File: config.mk
export PLATFORM = ihp-sg13g2
export DESIGN_NAME = seq_multiplier_flat
export DESIGN_NICKNAME = d
export VERILOG_FILES = /design/src/rtl/mult_pkg.sv /design/src/rtl/seq_multiplier_if.sv /design/src/rtl/seq_multiplier_rca.sv /design/src/rtl/seq_multiplier.sv /design/src/flat_wrapper.sv
export SDC_FILE = /design/constraint.sdc
export NUM_CORES = 1
export LEC_CHECK = 0
export BUFFER_PORTS_ARGS = -buffer_cell sg13g2_buf_2
export CAP_MARGIN = 40
export CELL_PAD_IN_SITES_DETAIL_PLACEMENT = 2
export CELL_PAD_IN_SITES_GLOBAL_PLACEMENT = 2
export CORE_MARGIN = 35
export CORE_UTILIZATION = 34
export DETAILED_ROUTE_END_ITERATION = 6
export PLACE_DENSITY_LB_ADDON = 0.1
export SYNTH_ARGS = -nofsm -noshare
export SYNTH_HDL_FRONTEND = slang
export SYNTH_SLANG_ARGS = --single-unit
File: constraint.sdc
create_clock -name clk -period 1.2 [get_ports clk]
set_input_delay 0.24 -clock clk [delete_from_list [all_inputs] [get_ports clk]]
set_output_delay 0.24 -clock clk [all_outputs]
set_load 0.01 [all_outputs]
File: src/rtl/mult_pkg.sv
// Shared types and helpers for the iterative shift-add multiplier.
package mult_pkg;

    typedef enum logic [1:0] {IDLE, CALC, DONE} mult_state_t;

    localparam int MAX_W = 64;

    // Two's-complement negation for any width up to MAX_W; callers truncate the result.
    function automatic logic [MAX_W-1:0] twos_neg(input logic [MAX_W-1:0] x);
        return ~x + 1'b1;
    endfunction

endpackage

File: src/rtl/seq_multiplier_if.sv
// Operand / product handshake bundle for seq_multiplier.
interface seq_multiplier_if #(parameter int N = 4);

    logic           in_valid;
    logic           in_ready;
    logic [N-1:0]   A;
    logic [N-1:0]   B;
    logic           is_signed;
    logic           out_valid;
    logic           out_ready;
    logic [2*N-1:0] P;

    modport master (
        output in_valid, A, B, is_signed, out_ready,
        input  in_ready, out_valid, P
    );

    modport slave (
        input  in_valid, A, B, is_signed, out_ready,
        output in_ready, out_valid, P
    );

endinterface

File: src/rtl/seq_multiplier_rca.sv
// Parametrised ripple-carry adder with carry in and carry out.
module seq_multiplier_rca #(
    parameter int N = 4
) (
    input  logic [N-1:0] a,
    input  logic [N-1:0] b,
    input  logic         cin,
    output logic [N-1:0] sum,
    output logic         cout
);

    logic [N:0] c;

    assign c[0] = cin;

    for (genvar i = 0; i < N; i++) begin : g_bit
        assign sum[i]  = a[i] ^ b[i] ^ c[i];
        assign c[i+1]  = (a[i] & b[i]) | (c[i] & (a[i] ^ b[i]));
    end

    assign cout = c[N];

endmodule

File: src/rtl/seq_multiplier.sv
// Iterative shift-add N x N multiplier, one partial product per cycle, signed or unsigned
// per transaction. Signed operands are reduced to magnitudes; the sign is reapplied at the end.
module seq_multiplier
    import mult_pkg::*;
#(
    parameter int N = 4
) (
    input  logic             clk,
    input  logic             rst_n,
    seq_multiplier_if.slave  bus
);

    localparam int CW = $clog2(N) + 1;

    mult_state_t     state_q, state_d;
    logic            in_ready_q, in_ready_d;
    logic            out_valid_q, out_valid_d;
    logic [2*N-1:0]  p_q, p_d;
    logic [CW-1:0]   count_q, count_d;
    logic [2*N-1:0]  acc_q, acc_d;
    logic [N-1:0]    amag_q, amag_d;
    logic [N-1:0]    bmag_q, bmag_d;
    logic            neg_q, neg_d;

    logic [N-1:0]    a_neg, b_neg;
    logic [N-1:0]    addend, acc_sum;
    logic            acc_co;
    logic [2*N-1:0]  acc_next, p_neg;
    logic            unused_co_a, unused_co_b, unused_co_p, unused_acc_lsb;

    // Operand magnitudes: invert and add one through the carry-in.
    seq_multiplier_rca #(.N(N)) u_neg_a (
        .a(~bus.A), .b('0), .cin(1'b1), .sum(a_neg), .cout(unused_co_a)
    );
    seq_multiplier_rca #(.N(N)) u_neg_b (
        .a(~bus.B), .b('0), .cin(1'b1), .sum(b_neg), .cout(unused_co_b)
    );

    assign addend = bmag_q[0] ? amag_q : '0;

    seq_multiplier_rca #(.N(N)) u_acc (
        .a(acc_q[2*N-1:N]), .b(addend), .cin(1'b0), .sum(acc_sum), .cout(acc_co)
    );

    // Carry lands in the top bit as the whole accumulator shifts right by one.
    assign acc_next = {acc_co, acc_sum, acc_q[N-1:1]};
    assign unused_acc_lsb = acc_q[0];

    seq_multiplier_rca #(.N(2*N)) u_neg_p (
        .a(~acc_next), .b('0), .cin(1'b1), .sum(p_neg), .cout(unused_co_p)
    );

    always_comb begin
        state_d     = state_q;
        in_ready_d  = in_ready_q;
        out_valid_d = out_valid_q;
        p_d         = p_q;
        count_d     = count_q;
        acc_d       = acc_q;
        amag_d      = amag_q;
        bmag_d      = bmag_q;
        neg_d       = neg_q;
        case (state_q)
            IDLE: begin
                if (bus.in_valid && in_ready_q) begin
                    amag_d     = (bus.is_signed && bus.A[N-1]) ? a_neg : bus.A;
                    bmag_d     = (bus.is_signed && bus.B[N-1]) ? b_neg : bus.B;
                    neg_d      = bus.is_signed && (bus.A[N-1] ^ bus.B[N-1]);
                    acc_d      = '0;
                    count_d    = '0;
                    in_ready_d = 1'b0;
                    state_d    = CALC;
                end
            end
            CALC: begin
                acc_d   = acc_next;
                bmag_d  = bmag_q >> 1;
                count_d = count_q + 1'b1;
                if (count_q == CW'(N - 1)) begin
                    p_d         = neg_q ? p_neg : acc_next;
                    out_valid_d = 1'b1;
                    state_d     = DONE;
                end
            end
            DONE: begin
                if (bus.out_ready) begin
                    out_valid_d = 1'b0;
                    in_ready_d  = 1'b1;
                    state_d     = IDLE;
                end
            end
            default: begin
                state_d     = IDLE;
                in_ready_d  = 1'b1;
                out_valid_d = 1'b0;
            end
        endcase
    end

    always_ff @(posedge clk) begin
        if (!rst_n) begin
            state_q     <= IDLE;
            in_ready_q  <= 1'b1;
            out_valid_q <= 1'b0;
            p_q         <= '0;
            count_q     <= '0;
            acc_q       <= '0;
            amag_q      <= '0;
            bmag_q      <= '0;
            neg_q       <= 1'b0;
        end else begin
            state_q     <= state_d;
            in_ready_q  <= in_ready_d;
            out_valid_q <= out_valid_d;
            p_q         <= p_d;
            count_q     <= count_d;
            acc_q       <= acc_d;
            amag_q      <= amag_d;
            bmag_q      <= bmag_d;
            neg_q       <= neg_d;
        end
    end

    assign bus.in_ready  = in_ready_q;
    assign bus.out_valid = out_valid_q;
    assign bus.P         = p_q;

endmodule

File: src/flat_wrapper.sv
// flat-port wrapper written by rule: the top's interface ports become plain ports
module seq_multiplier_flat import mult_pkg::*;
#(
    parameter int N = 4
)
  (clk, rst_n, bus_in_valid, bus_A, bus_B, bus_is_signed, bus_out_ready, bus_in_ready, bus_out_valid, bus_P);
  seq_multiplier_if #(.N(N)) bus_i ();
  input  logic clk;
  input  logic rst_n;
  input wire logic [$bits(bus_i.in_valid)-1:0] bus_in_valid;
  input wire logic [$bits(bus_i.A)-1:0] bus_A;
  input wire logic [$bits(bus_i.B)-1:0] bus_B;
  input wire logic [$bits(bus_i.is_signed)-1:0] bus_is_signed;
  input wire logic [$bits(bus_i.out_ready)-1:0] bus_out_ready;
  output wire logic [$bits(bus_i.in_ready)-1:0] bus_in_ready;
  output wire logic [$bits(bus_i.out_valid)-1:0] bus_out_valid;
  output wire logic [$bits(bus_i.P)-1:0] bus_P;
  assign bus_i.in_valid = bus_in_valid;
  assign bus_i.A = bus_A;
  assign bus_i.B = bus_B;
  assign bus_i.is_signed = bus_is_signed;
  assign bus_i.out_ready = bus_out_ready;
  assign bus_in_ready = bus_i.in_ready;
  assign bus_out_valid = bus_i.out_valid;
  assign bus_P = bus_i.P;
  seq_multiplier #(.N(N)) u_core (.clk(clk), .rst_n(rst_n), .bus(bus_i));
endmodule
* Yosys cells after proc, flatten, opt, wreduce, memory -nomap -nowiden *
Cells that the tools add are included.

storage, ports and cells
  word-level logic and storage cells = 97
  input port bits = 13
  register bits = 32

cells by class
  muxes and demuxes = 20
  reductions and logical operators = 12
  $add $sub $neg = 1
  equal/unequal tests = 6
  bitwise operators = 49

operators by type and width
  cell                 number
  $xor 1x1->1          21
  $and 1x1->1          17
  $mux 4               4
  $mux 8               2
  $pmux 8 s2           1
  $reduce_and 3->1     3
  $not 4->4            2
  $not 8->8            1
  $pmux 4 s2           1
  $mux 2               3
  $pmux 1 s3           2
  $pmux 2 s3           1
  $pmux 3 s2           1
  $reduce_and 2->1     3
  $not 1->1            5
  $logic_and 1x1->1    4
  $mux 1               4
  $ne 2x1->1 const B   2
  $add 3x1->3 const B  1
  $eq 3x2->1 const B   1
  $mux 3               1
  $or 1x1->1           3
  $eq 2x1->1 const B   1
  $eq 2x2->1 const B   1
  3 further kinds      3

* Depth between registers and ports, before layout *
Gate-level depths: netlist (run 1).

  depth in word-level cells = 17
  gate-level depth with buffers = 7

* By module *
A second synthesis (run 1) with hierarchy kept.

unflattened totals
  cell total of the unflattened synthesis = 322
  area total of the unflattened synthesis = 4413.8 sq um

by module, submodules not included
  module                                 cells an instance  seq. area each (sq um)  instances  area each (sq um)
  seq_multiplier                         186                1518.7                  1          2953.4
  seq_multiplier_rca (u_core.u_neg_p)    70                 0.0                     1          736.6
  seq_multiplier_rca (u_core.u_acc ...)  22                 0.0                     3          241.3

* Worst setup path after synthesis (run 1) *
Ideal clock, no wire load.

  path kind = register to register
  from = register u_core.amag_q[1]
  to = register u_core.p_q[6] (netlist: u_core.bus.P[6])
  stages on the path, launching flop included = 8
  clock period less this slack = 1.215 ns
  path buffers = 1
  setup slack = -0.015 ns
  library setup time = 0.121 ns
  required time = 1.079 ns
  arrival time = 1.094 ns
  cell sequence = dfrbpq_1 -> buf_16 -> nor2_2 -> a221oi_1 -> xnor2_1 -> a22oi_1 -> or4_1 -> nand4_1

on the way
  longest elaborated chain between the ends = 10

RTL lines
  what                    RTL line                                            text
  from (decl)             seq_multiplier.sv:21                                logic [N-1:0] amag_q, amag_d;
  from (signal assigned)  seq_multiplier.sv:118                               amag_q <= amag_d;
  $mux 4 (*)              seq_multiplier.sv:39                                assign addend = bmag_q[0] ? amag_q : '0;
  $xor 1x1->1             seq_multiplier_rca.sv:17, seq_multiplier_rca.sv:18
  $and 1x1->1             seq_multiplier_rca.sv:18                            assign c[i+1] = (a[i] & b[i]) | (c[i] & (a[i] ^ b[i]));
  $or 1x1->1              seq_multiplier_rca.sv:18
  $and 1x1->1             seq_multiplier_rca.sv:18
  $or 1x1->1              seq_multiplier_rca.sv:18
  $xor 1x1->1             seq_multiplier_rca.sv:17                            assign sum[i] = a[i] ^ b[i] ^ c[i];
  $not 8->8               seq_multiplier.sv:50                                .a(~acc_next), .b('0), .cin(1'b1), .sum(p_neg), .cout(unused_co_p)
  $xor 1x1->1             seq_multiplier_rca.sv:17
  $mux 8 (*)              seq_multiplier.sv:80                                p_d = neg_q ? p_neg : acc_next;
  to (signal assigned)    seq_multiplier.sv:115                               p_q <= p_d;
  to (decl)               seq_multiplier.sv:18                                logic [2*N-1:0] p_q, p_d;

Every way passes the cells marked *; elsewhere a longest branch is shown, timed or not.
A chain may end at the register's enable or synchronous reset.

* Worst setup path after layout (run 1) *
Ends and elaborated chain as after synthesis.

==> results of run 1 <==
sequential cells by signal, indices dropped and copies added, names as in the netlist:
name                  cells
u_core.neg_q              1
u_core.count_q            3
u_core.bmag_q             4
u_core.bus.in_ready       1
u_core.state_q            2
u_core.bus.P              8
u_core.bus.out_valid      1
u_core.amag_q             4
u_core.acc_q              7
worst max-delay path: cells and delay by family, from the launching register on:
kind / cells / cell delay, ps
compound gates: 2 / 220
buf+inv: 2 / 190
flops: 1 / 210
xor+xnor: 1 / 180
simple gates: 3 / 330
layer usage:
layer,track usage,share of wire,vias to the layer above
Metal4,0,0.0045,0
Metal1,-,-,1006
Metal5,0,0,-
Metal2,0.107,0.60,818
Metal3,0.0556,0.39,12
area by class of cell:
class,instances,share of cell area
Clock buffer,14,0.0381
Clock inverter,1,0.00124
Inverter,10,0.0128
Multi-Input combinational cell,178,0.401
Sequential cell,31,0.349
Tie cell,31,0.0514
Timing Repair Buffer,76,0.146
metrics by stage:
stage | setup slack, ps | hold slack [ps]
CTS | -43.8 | 199
global route | -144 | 206
finish | -57.6 | 209
floorplan | 12.5 | 274
global placement | 6.09 | 283
detailed placement | -76.0 | 283
where the power goes:
group | switching, uW | internal [uW]
clock network | 270 | 323
registers | 20.1 | 1440
logic | 134 | 86.4
cell usage in the layout (no fill, tap or decap), types with 12 or more instances in the layout:
cell type,netlist,routed
a21oi_1,21,17
nand2_1,26,24
a22oi_1,12,12
buf_1,8,46
buf_2,0,32
dfrbpq_1,31,25
tiehi,1,31
nor2_1,28,26
o21ai_1,18,18
worst paths after layout:
check | start | endpoint | slack [ps]
worst max-delay path | u_core.amag_q[1]$_SDFFE_PN0P_ | u_core.bus.P[6]$_SDFFE_PN0P_ | -60
worst min-delay path | bus_A[0] | u_core.amag_q[0]$_SDFFE_PN0P_ | 210
worst max register to register | u_core.amag_q[1]$_SDFFE_PN0P_ | u_core.bus.P[6]$_SDFFE_PN0P_ | -60
worst min register to register | u_core.bmag_q[2]$_SDFFE_PN0P_ | u_core.bmag_q[1]$_SDFFE_PN0P_ | 300
kinds of logic (layout without fill, tap and decap cells):
logic type,count (synthesis),in the layout,share of synthesized area
AO/OA/AOI/OAI,56,56,0.163
XOR/XNOR,15,15,0.0641
buffers and inverters,19,101,0.0465
flip-flops,31,31,0.447
multiplexers,1,1,0.00535
other,1,31,0.00214
AND/OR/NAND/NOR,106,106,0.272
what timing repair did:
item | 4_1_cts | 5_1_grt
gates resized for setup | 10 | 10
setup buffers | 9 | 9
endpoints found under the hold margin | 0 | 0
pin swaps | 15 | 13
cloned | 0 | 0
setup endpoints to repair | 6 | 8
==> reports/results.tsv, run 1 <==
metric	value	unit
WS Path Type	reg -> reg	
Max VDD drop	14.7	mV
status	finished with violations	
most frequent cell after synthesis	dfrbpq_1	
Final Non-Filler Cells	341	
RSZ-0062 raised after global routing	yes	
CP dominant cell by count	buf_1	
Worst setup SP type	flip-flop	
Final Instance Area	0.00438	mm2
filler cell count	666	
# IOs	23	
CP cell instances	nor2_2 -> buf_1 -> or3_2 -> a21o_1 -> xnor2_1 -> buf_1 -> o21ai_1 -> nand4_1	
worst-margin pin slew	233	ps
Crit path largest cell delay	210	ps
Die Width	170	um
Reg2Reg Depth	8	
highest-delay cell along the critical path	dfrbpq_2	
crit-path max FO	5	
Synth Instances	229	
Final Setup Violations	4	
post-layout util	0.464	
multi-input logic area	0.00175	mm2
share of post-route cells with drive strength above 1	0.188	
Metal4 Wirelength	38	um
failing checks	negative setup slack	
DR WL Metal3	3.28	mm
WP data required	1290	ps
number of synthesized register bits	31	
initial antenna violation count	0	
first-pass GRT wire length	12.8	mm
CTS tree	built	
slew margin rel.	0.907	
setup tns final	-160	ps
largest cells by area after synthesis	dfrbpq_1 45%, nor2_1 6.0%, a21oi_1 5.6%, nand2_1 5.6%, o21ai_1 4.8%	
total number of vias	1836	
WHS Path Cells	3	
final worst slack	-57.6	ps
average via count per standard cell	5.38	
Commonest cells post-synth	31 x dfrbpq_1, 28 x nor2_1, 26 x nand2_1	
worst clock skew	5.62	ps
Hold Path Class	in -> reg	
P per Cell Area	519	mW/mm2
Synth-to-Final Area Change	29.0	%
Max Slew Vio Count	0	
Total GRT Usage	0.0392	
Synth warnings	1	
Yosys top cell area share	0.447	
DP Wirelength	6.34	mm
largest net degree at the start of global routing	9	
Initial DRC Count	50	
Main synth FF type	dfrbpq_1	
post-synthesis cell area	0.00339	mm2
DR pass1 iterations	4	
Post-CTS Hold Fix Bufs	0	
DRT Metal2 WL	5.04	mm
min cycle time layout	1260	ps
Initial Util	0.360	
total power	2270	uW
Reg area	0.00153	mm2
Sink Count	31	
GR Overflow Total	0	
syn_area_per_cell	14.8	um2
Distinct cells, synth	30	
n_taps	0	
clock latency on the worst-skew pair	220	ps
Max-Cap Viols	0	
Die Y	170	um
Tcrit/Tclk final	1.05	
Worst setup EP type	flip-flop	
FMAX	795	MHz
n_diodes	0	
CTS buffer count	9	
Seq/Total Area, Yosys	0.447	
H-tree Lvls	3	
clock root buffer	buf_4	
Placed Cells	308	
gpl congestion	0.478	
placed inst area	0.00400	mm2
max-fanout violation count	0	
cell taking the most area after synthesis	dfrbpq_1	
# DRC	0	
WL/cell	24.5	um
clock-pin slew on the worst setup and hold paths	40	ps
Max clock buf depth	2	
CORE AREA	0.00943	mm2
die area	0.0289	mm2
post-route ant nets	0	
Rows	25	
Critical Path AT	1350	ps
vias in the first global route	1948	
leakage	0.319	uW
final wirelength	8.36	mm
IO buf count	22	
final hold viol count	0	
nets	350	
Note: power is estimated with default switching activity, not from simulation.
==> inputs of run 2 (changes only) <==
CORE_UTILIZATION = 35   (was 34)
SYNTH_HIERARCHICAL = 1   (was default)
==> run 2 against run 1 <==
  * The flow still finishes with violations (negative setup slack)
  * Cell area is 32% higher
  * Worst hold slack lost 44 ps
  * Count of clock-buffer cells in the layout rose by 1
  * Register-to-register slack got worse by 520 ps
  * Global-route usage grew 0.15 points
  * Non-clock buffer count increased by 5
  * First-iteration DRC count increased by 36%
  * Critical path depth grew 8
  * Final cell count rose by 42%
  * Largest cell class unchanged
==> reports/results.tsv, run 2 <==
metric	value	unit
CORE AREA	0.0116	mm2
n_taps	0	
Hold Path Class	in -> reg	
total number of vias	2291	
Max clock buf depth	2	
final hold viol count	0	
average via count per standard cell	4.74	
Critical Path AT	1870	ps
GR Overflow Total	0	
WL/cell	20.4	um
filler cell count	807	
WS Path Type	reg -> reg	
max-fanout violation count	0	
clock latency on the worst-skew pair	230	ps
CTS tree	built	
# IOs	23	
syn_area_per_cell	14.0	um2
first-pass GRT wire length	15.6	mm
Die Width	180	um
Synth warnings	8	
DR pass1 iterations	4	
total power	2430	uW
Die Y	180	um
n_diodes	0	
Total GRT Usage	0.0406	
Worst setup SP type	flip-flop	
Synth-to-Final Area Change	35.2	%
final worst slack	-576	ps
Synth Instances	305	
clock-pin slew on the worst setup and hold paths	40	ps
FMAX	563	MHz
H-tree Lvls	3	
Post-Place Worst Slack	-502	ps
Final Setup Violations	7	
worst r2r src	u_core/amag_q[0]$_SDFFE_PN0P_	
final wirelength	9.85	mm
largest net degree at the start of global routing	9	
RSZ-0062 raised after global routing	yes	
Placed Cells	461	
Max-Cap Viols	0	
hold_sp	rst_n	
slew margin rel.	0.900	
P per Cell Area	422	mW/mm2
max FFs per register	8	
Max VDD drop	5.40	mV
Crit. Startpoint	u_core/amag_q[0]$_SDFFE_PN0P_	
vias in the first global route	2456	
nets	491	
IO buf count	22	
initial antenna violation count	0	
min cycle time layout	1780	ps
most common cell after layout, fill and taps aside	buf_1	
Tcrit/Tclk final	1.48	
post-synthesis cell area	0.00426	mm2
gpl congestion	0.483	
worst-margin pin slew	251	ps
Initial DRC Count	68	
share of post-route cells with drive strength above 1	0.159	
status	finished with violations	
Post-CTS Hold Fix Bufs	0	
worst clock skew	7.53	ps
CTS buffer count	9	
# DRC	0	
setup tns final	-2210	ps
Sink Count	31	
most frequent cells in the layout	56 x buf_1, 52 x tielo, 42 x tiehi	
Rows	28	
clock root buffer	buf_4	
Initial Util	0.367	
WP data required	1300	ps
failing checks	negative setup slack	
die area	0.0325	mm2
leakage	0.380	uW
Worst setup EP type	flip-flop	
Final Non-Filler Cells	483	
crit-path max FO	4	
Max Slew Vio Count	0	
post-route ant nets	0	
DP Wirelength	7.54	mm
-- run 2: worst paths after layout --
check                           depth (start not counted)  slack [ps]                               end
worst max-delay path                                   16        -580      u_core/bus.P[6]$_SDFFE_PN0P_
worst min-delay path                                    2         160  u_core/bus.in_ready$_SDFFE_PN1P_
worst max register to register                         16        -580      u_core/bus.P[6]$_SDFFE_PN0P_
worst min register to register                          2         300      u_core/bus.P[2]$_SDFFE_PN0P_
-- run 2: worst max-delay path, cell delays in order, from the launching register on --
cell      delay, ps
dfrbpq_2        190
and2_2           90
o21ai_1         140
a21oi_2         110
o21ai_1         120
nand2_1         100
xnor2_1         140
inv_2            50
xnor2_1         110
buf_1           100
nand2b_1         40
a21o_1          100
and3_1          120
nand2_2          50
o21ai_1          60
nand2_2          70
a21oi_2          50
-- run 2: power by group --
part | total, uW | internal [uW] | switching [uW]
registers | 1450 | 1430 | 15.9
logic | 363 | 158 | 205
clock network | 621 | 333 | 287
-- run 2: layer usage --
metal   global-route usage  share of wire  wire length [um]  vias up
Metal1                   -              -                 -     1290
Metal2               0.117           0.65              6410      978
Metal3              0.0527           0.34              3340       21
Metal4                   0         0.0091                90        2
Metal5                   0        0.00071                 7        -
-- run 2: repair_timing --
item / CTS / global route
setup endpoints to repair: 7 / 9
setup buffers: 13 / 3
gates resized for setup: 9 / 11
pin swaps: 18 / 21
-- run 2: cell type report --
cell class                      instances  area, um2  area share
Timing Repair Buffer                   81        722       0.125
Clock inverter                          1       5.44    0.000944
Sequential cell                        31       1520       0.264
Inverter                               24        140      0.0242
Tie cell                               94        682       0.118
Multi-Input combinational cell        237       2520       0.437
Clock buffer                           15        174      0.0302
-- run 2: stage by stage --
stage | hold slack, ps | utilization | area (um2)
final | 165 | 0.495 | 5760
after global routing | 152 | 0.495 | 5760
after CTS | 151 | 0.497 | 5790
after detailed placement | 296 | 0.471 | 5480
after global placement | 277 | 0.471 | 5480
after floorplan | 267 | - | 4940
==> inputs of run 3 (changes only) <==
REMOVE_ABC_BUFFERS = 1   (was default)
==> run 3 against run 2 <==
  * The run still ends with negative setup slack unresolved
  * Register-to-register slack worse by 90 ps
  * Sequential cell count unchanged
  * Routed wire length rose by 6.2%
  * Worst hold slack improved by 12 ps
  * Critical path depth unchanged
  * Clock power decreased by 14%
  * Power shrank 2.8%
  * Setup slack worse by 91 ps
  * Combinational power grew 4%
  * Maximum frequency down 4.9%
  * Critical endpoint unchanged
  * Largest cell class unchanged
  * Non-clock buffer count grew 23
==> reports/results.tsv, run 3 (synthesis results as in run 2) <==
metric	value	unit
final hold viol count	0	
slew margin rel.	0.857	
H-tree Lvls	3	
DR pass1 iterations	4	
Total GRT Usage	0.0425	
leakage	0.365	uW
gpl congestion	0.481	
status	finished with violations	
Worst setup EP type	flip-flop	
DP Wirelength	7.84	mm
highest-delay cell along the critical path	dfrbpq_2	
Max clock buf depth	2	
Critical Path AT	1960	ps
worst-margin pin slew	359	ps
P per Cell Area	402	mW/mm2
WL/cell	20.9	um
first-pass GRT wire length	16.4	mm
most common cell after layout, fill and taps aside	buf_1	
CTS tree	built	
clock-pin slew on the worst setup and hold paths	40	ps
Reg2Reg Depth	16	
initial antenna violation count	0	
Synth-to-Final Area Change	38.0	%
GR Overflow Total	0	
hold endpoint	u_core/bus.in_ready$_SDFFE_PN1P_	
CP dominant cell by count	o21ai_1	
WS Path Type	reg -> reg	
Max-Cap Viols	0	
share of post-route cells with drive strength above 1	0.162	
Tcrit/Tclk final	1.56	
Final Non-Filler Cells	500	
nets	514	
cell family with most CP delay	compound AO/OA/AOI/OAI gates	
Max VDD drop	6.50	mV
Initial Util	0.367	
CTS buffer count	9	
clock latency on the worst-skew pair	220	ps
largest net degree at the start of global routing	9	
# IOs	23	
clock root buffer	buf_4	
RSZ-0062 raised after global routing	yes	
WP data required	1300	ps
total number of vias	2393	
# DRC	0	
max FFs per register	8	
WP buf/inv	2	
Final Setup Violations	7	
n_diodes	0	
worst hold slack	176	ps
Post-Place Worst Slack	-529	ps
CORE AREA	0.0116	mm2
CP cell instances	and2_2 -> o21ai_1 -> a21oi_2 -> o21ai_1 -> nand2_1 -> xnor2_1 -> inv_1 -> xnor2_1 -> buf_1 -> nand2b_1 -> a21o_1 -> and3_1 -> nand2_2 -> o21ai_1 -> nand2_2 -> a21oi_2	
Worst setup SP type	flip-flop	
Placed Cells	475	
setup tns final	-2640	ps
Die Y	180	um
vias in the first global route	2601	
worst r2r src	u_core/bmag_q[0]$_SDFFE_PN0P_	
hold_sp	rst_n	
average via count per standard cell	4.79	
final worst slack	-667	ps
max-fanout violation count	0	
placed inst area	0.00557	mm2
worst clock skew	7.23	ps
Final Instance Area	0.00588	mm2
R2R setup slack	-670	ps
n_taps	0	
Die Width	180	um
Crit path largest cell delay	200	ps
Rows	28	
failing checks	negative setup slack	
final wirelength	10.5	mm
Initial DRC Count	94	
post-route ant nets	0	
FMAX	536	MHz
Sink Count	31	
crit-path max FO	4	
WHS Path Cells	2	
die area	0.0325	mm2
IO buf count	22	
reg2reg end	u_core/bus.P[6]$_SDFFE_PN0P_	
most frequent cells in the layout	65 x buf_1, 52 x tielo, 42 x tiehi	
min cycle time layout	1870	ps
Max Slew Vio Count	0	
Hold Path Class	in -> reg	
==> run 3: layout make-up <==
type	instances	area (um2)
clock buffers	9	131
clock inverters	1	5.44
multi-input cells	237	2520
inverters	24	132
tie cells	94	682
flip-flops and latches	31	1520
repair buffers	104	889
fillers	837	5750
==> run 3: metal layers <==
metal	vias up	global-route usage	wire length, um
Metal1	1329	-	-
Metal2	1049	0.117	6620
Metal3	15	0.0593	3770
Metal4	0	0	62
Metal5	-	0	0
==> run 3: metrics by stage <==
stage          power [uW]  utilization
3_5_place_dp         1810        0.479
4_1_cts              2360        0.497
6_report             2370        0.506
5_1_grt              2480        0.506
3_3_place_gp         1800        0.478
2_1_floorplan        1700            -
==> run 3: how the worst max path moves through the flow <==
stage / startpoint / end / slack (ps) / cells past startpoint
final: u_core/bmag_q[0]$_SDFFE_PN0P_ / u_core/bus.P[6]$_SDFFE_PN0P_ / -670 / 16
after global routing: u_core/bmag_q[0]$_SDFFE_PN0P_ / u_core/bus.P[6]$_SDFFE_PN0P_ / -790 / 15
after CTS: u_core/bmag_q[0]$_SDFFE_PN0P_ / u_core/bus.P[6]$_SDFFE_PN0P_ / -490 / 15
after detailed placement: u_core/bmag_q[0]$_SDFFE_PN0P_ / u_core/bus.P[7]$_SDFFE_PN0P_ / -530 / 16
after global placement: u_core/bmag_q[0]$_SDFFE_PN0P_ / u_core/bus.P[7]$_SDFFE_PN0P_ / -430 / 16
after floorplan: u_core/bmag_q[0]$_SDFFE_PN0P_ / u_core/bus.P[6]$_SDFFE_PN0P_ / -490 / 15
==> run 3: repair_timing <==
action | CTS | global route
endpoints found under the setup margin | 11 | 13
gates resized for setup | 11 | 9
pin swaps | 23 | 27
hold buffers | 0 | 0
setup buffers | 9 | 13
==> run 3: where the power goes <==
part	total (uW)	internal (uW)	switching [uW]
registers	1450	1430	15.0
clock network	537	276	260
logic	379	165	213
total	2370	1880	488
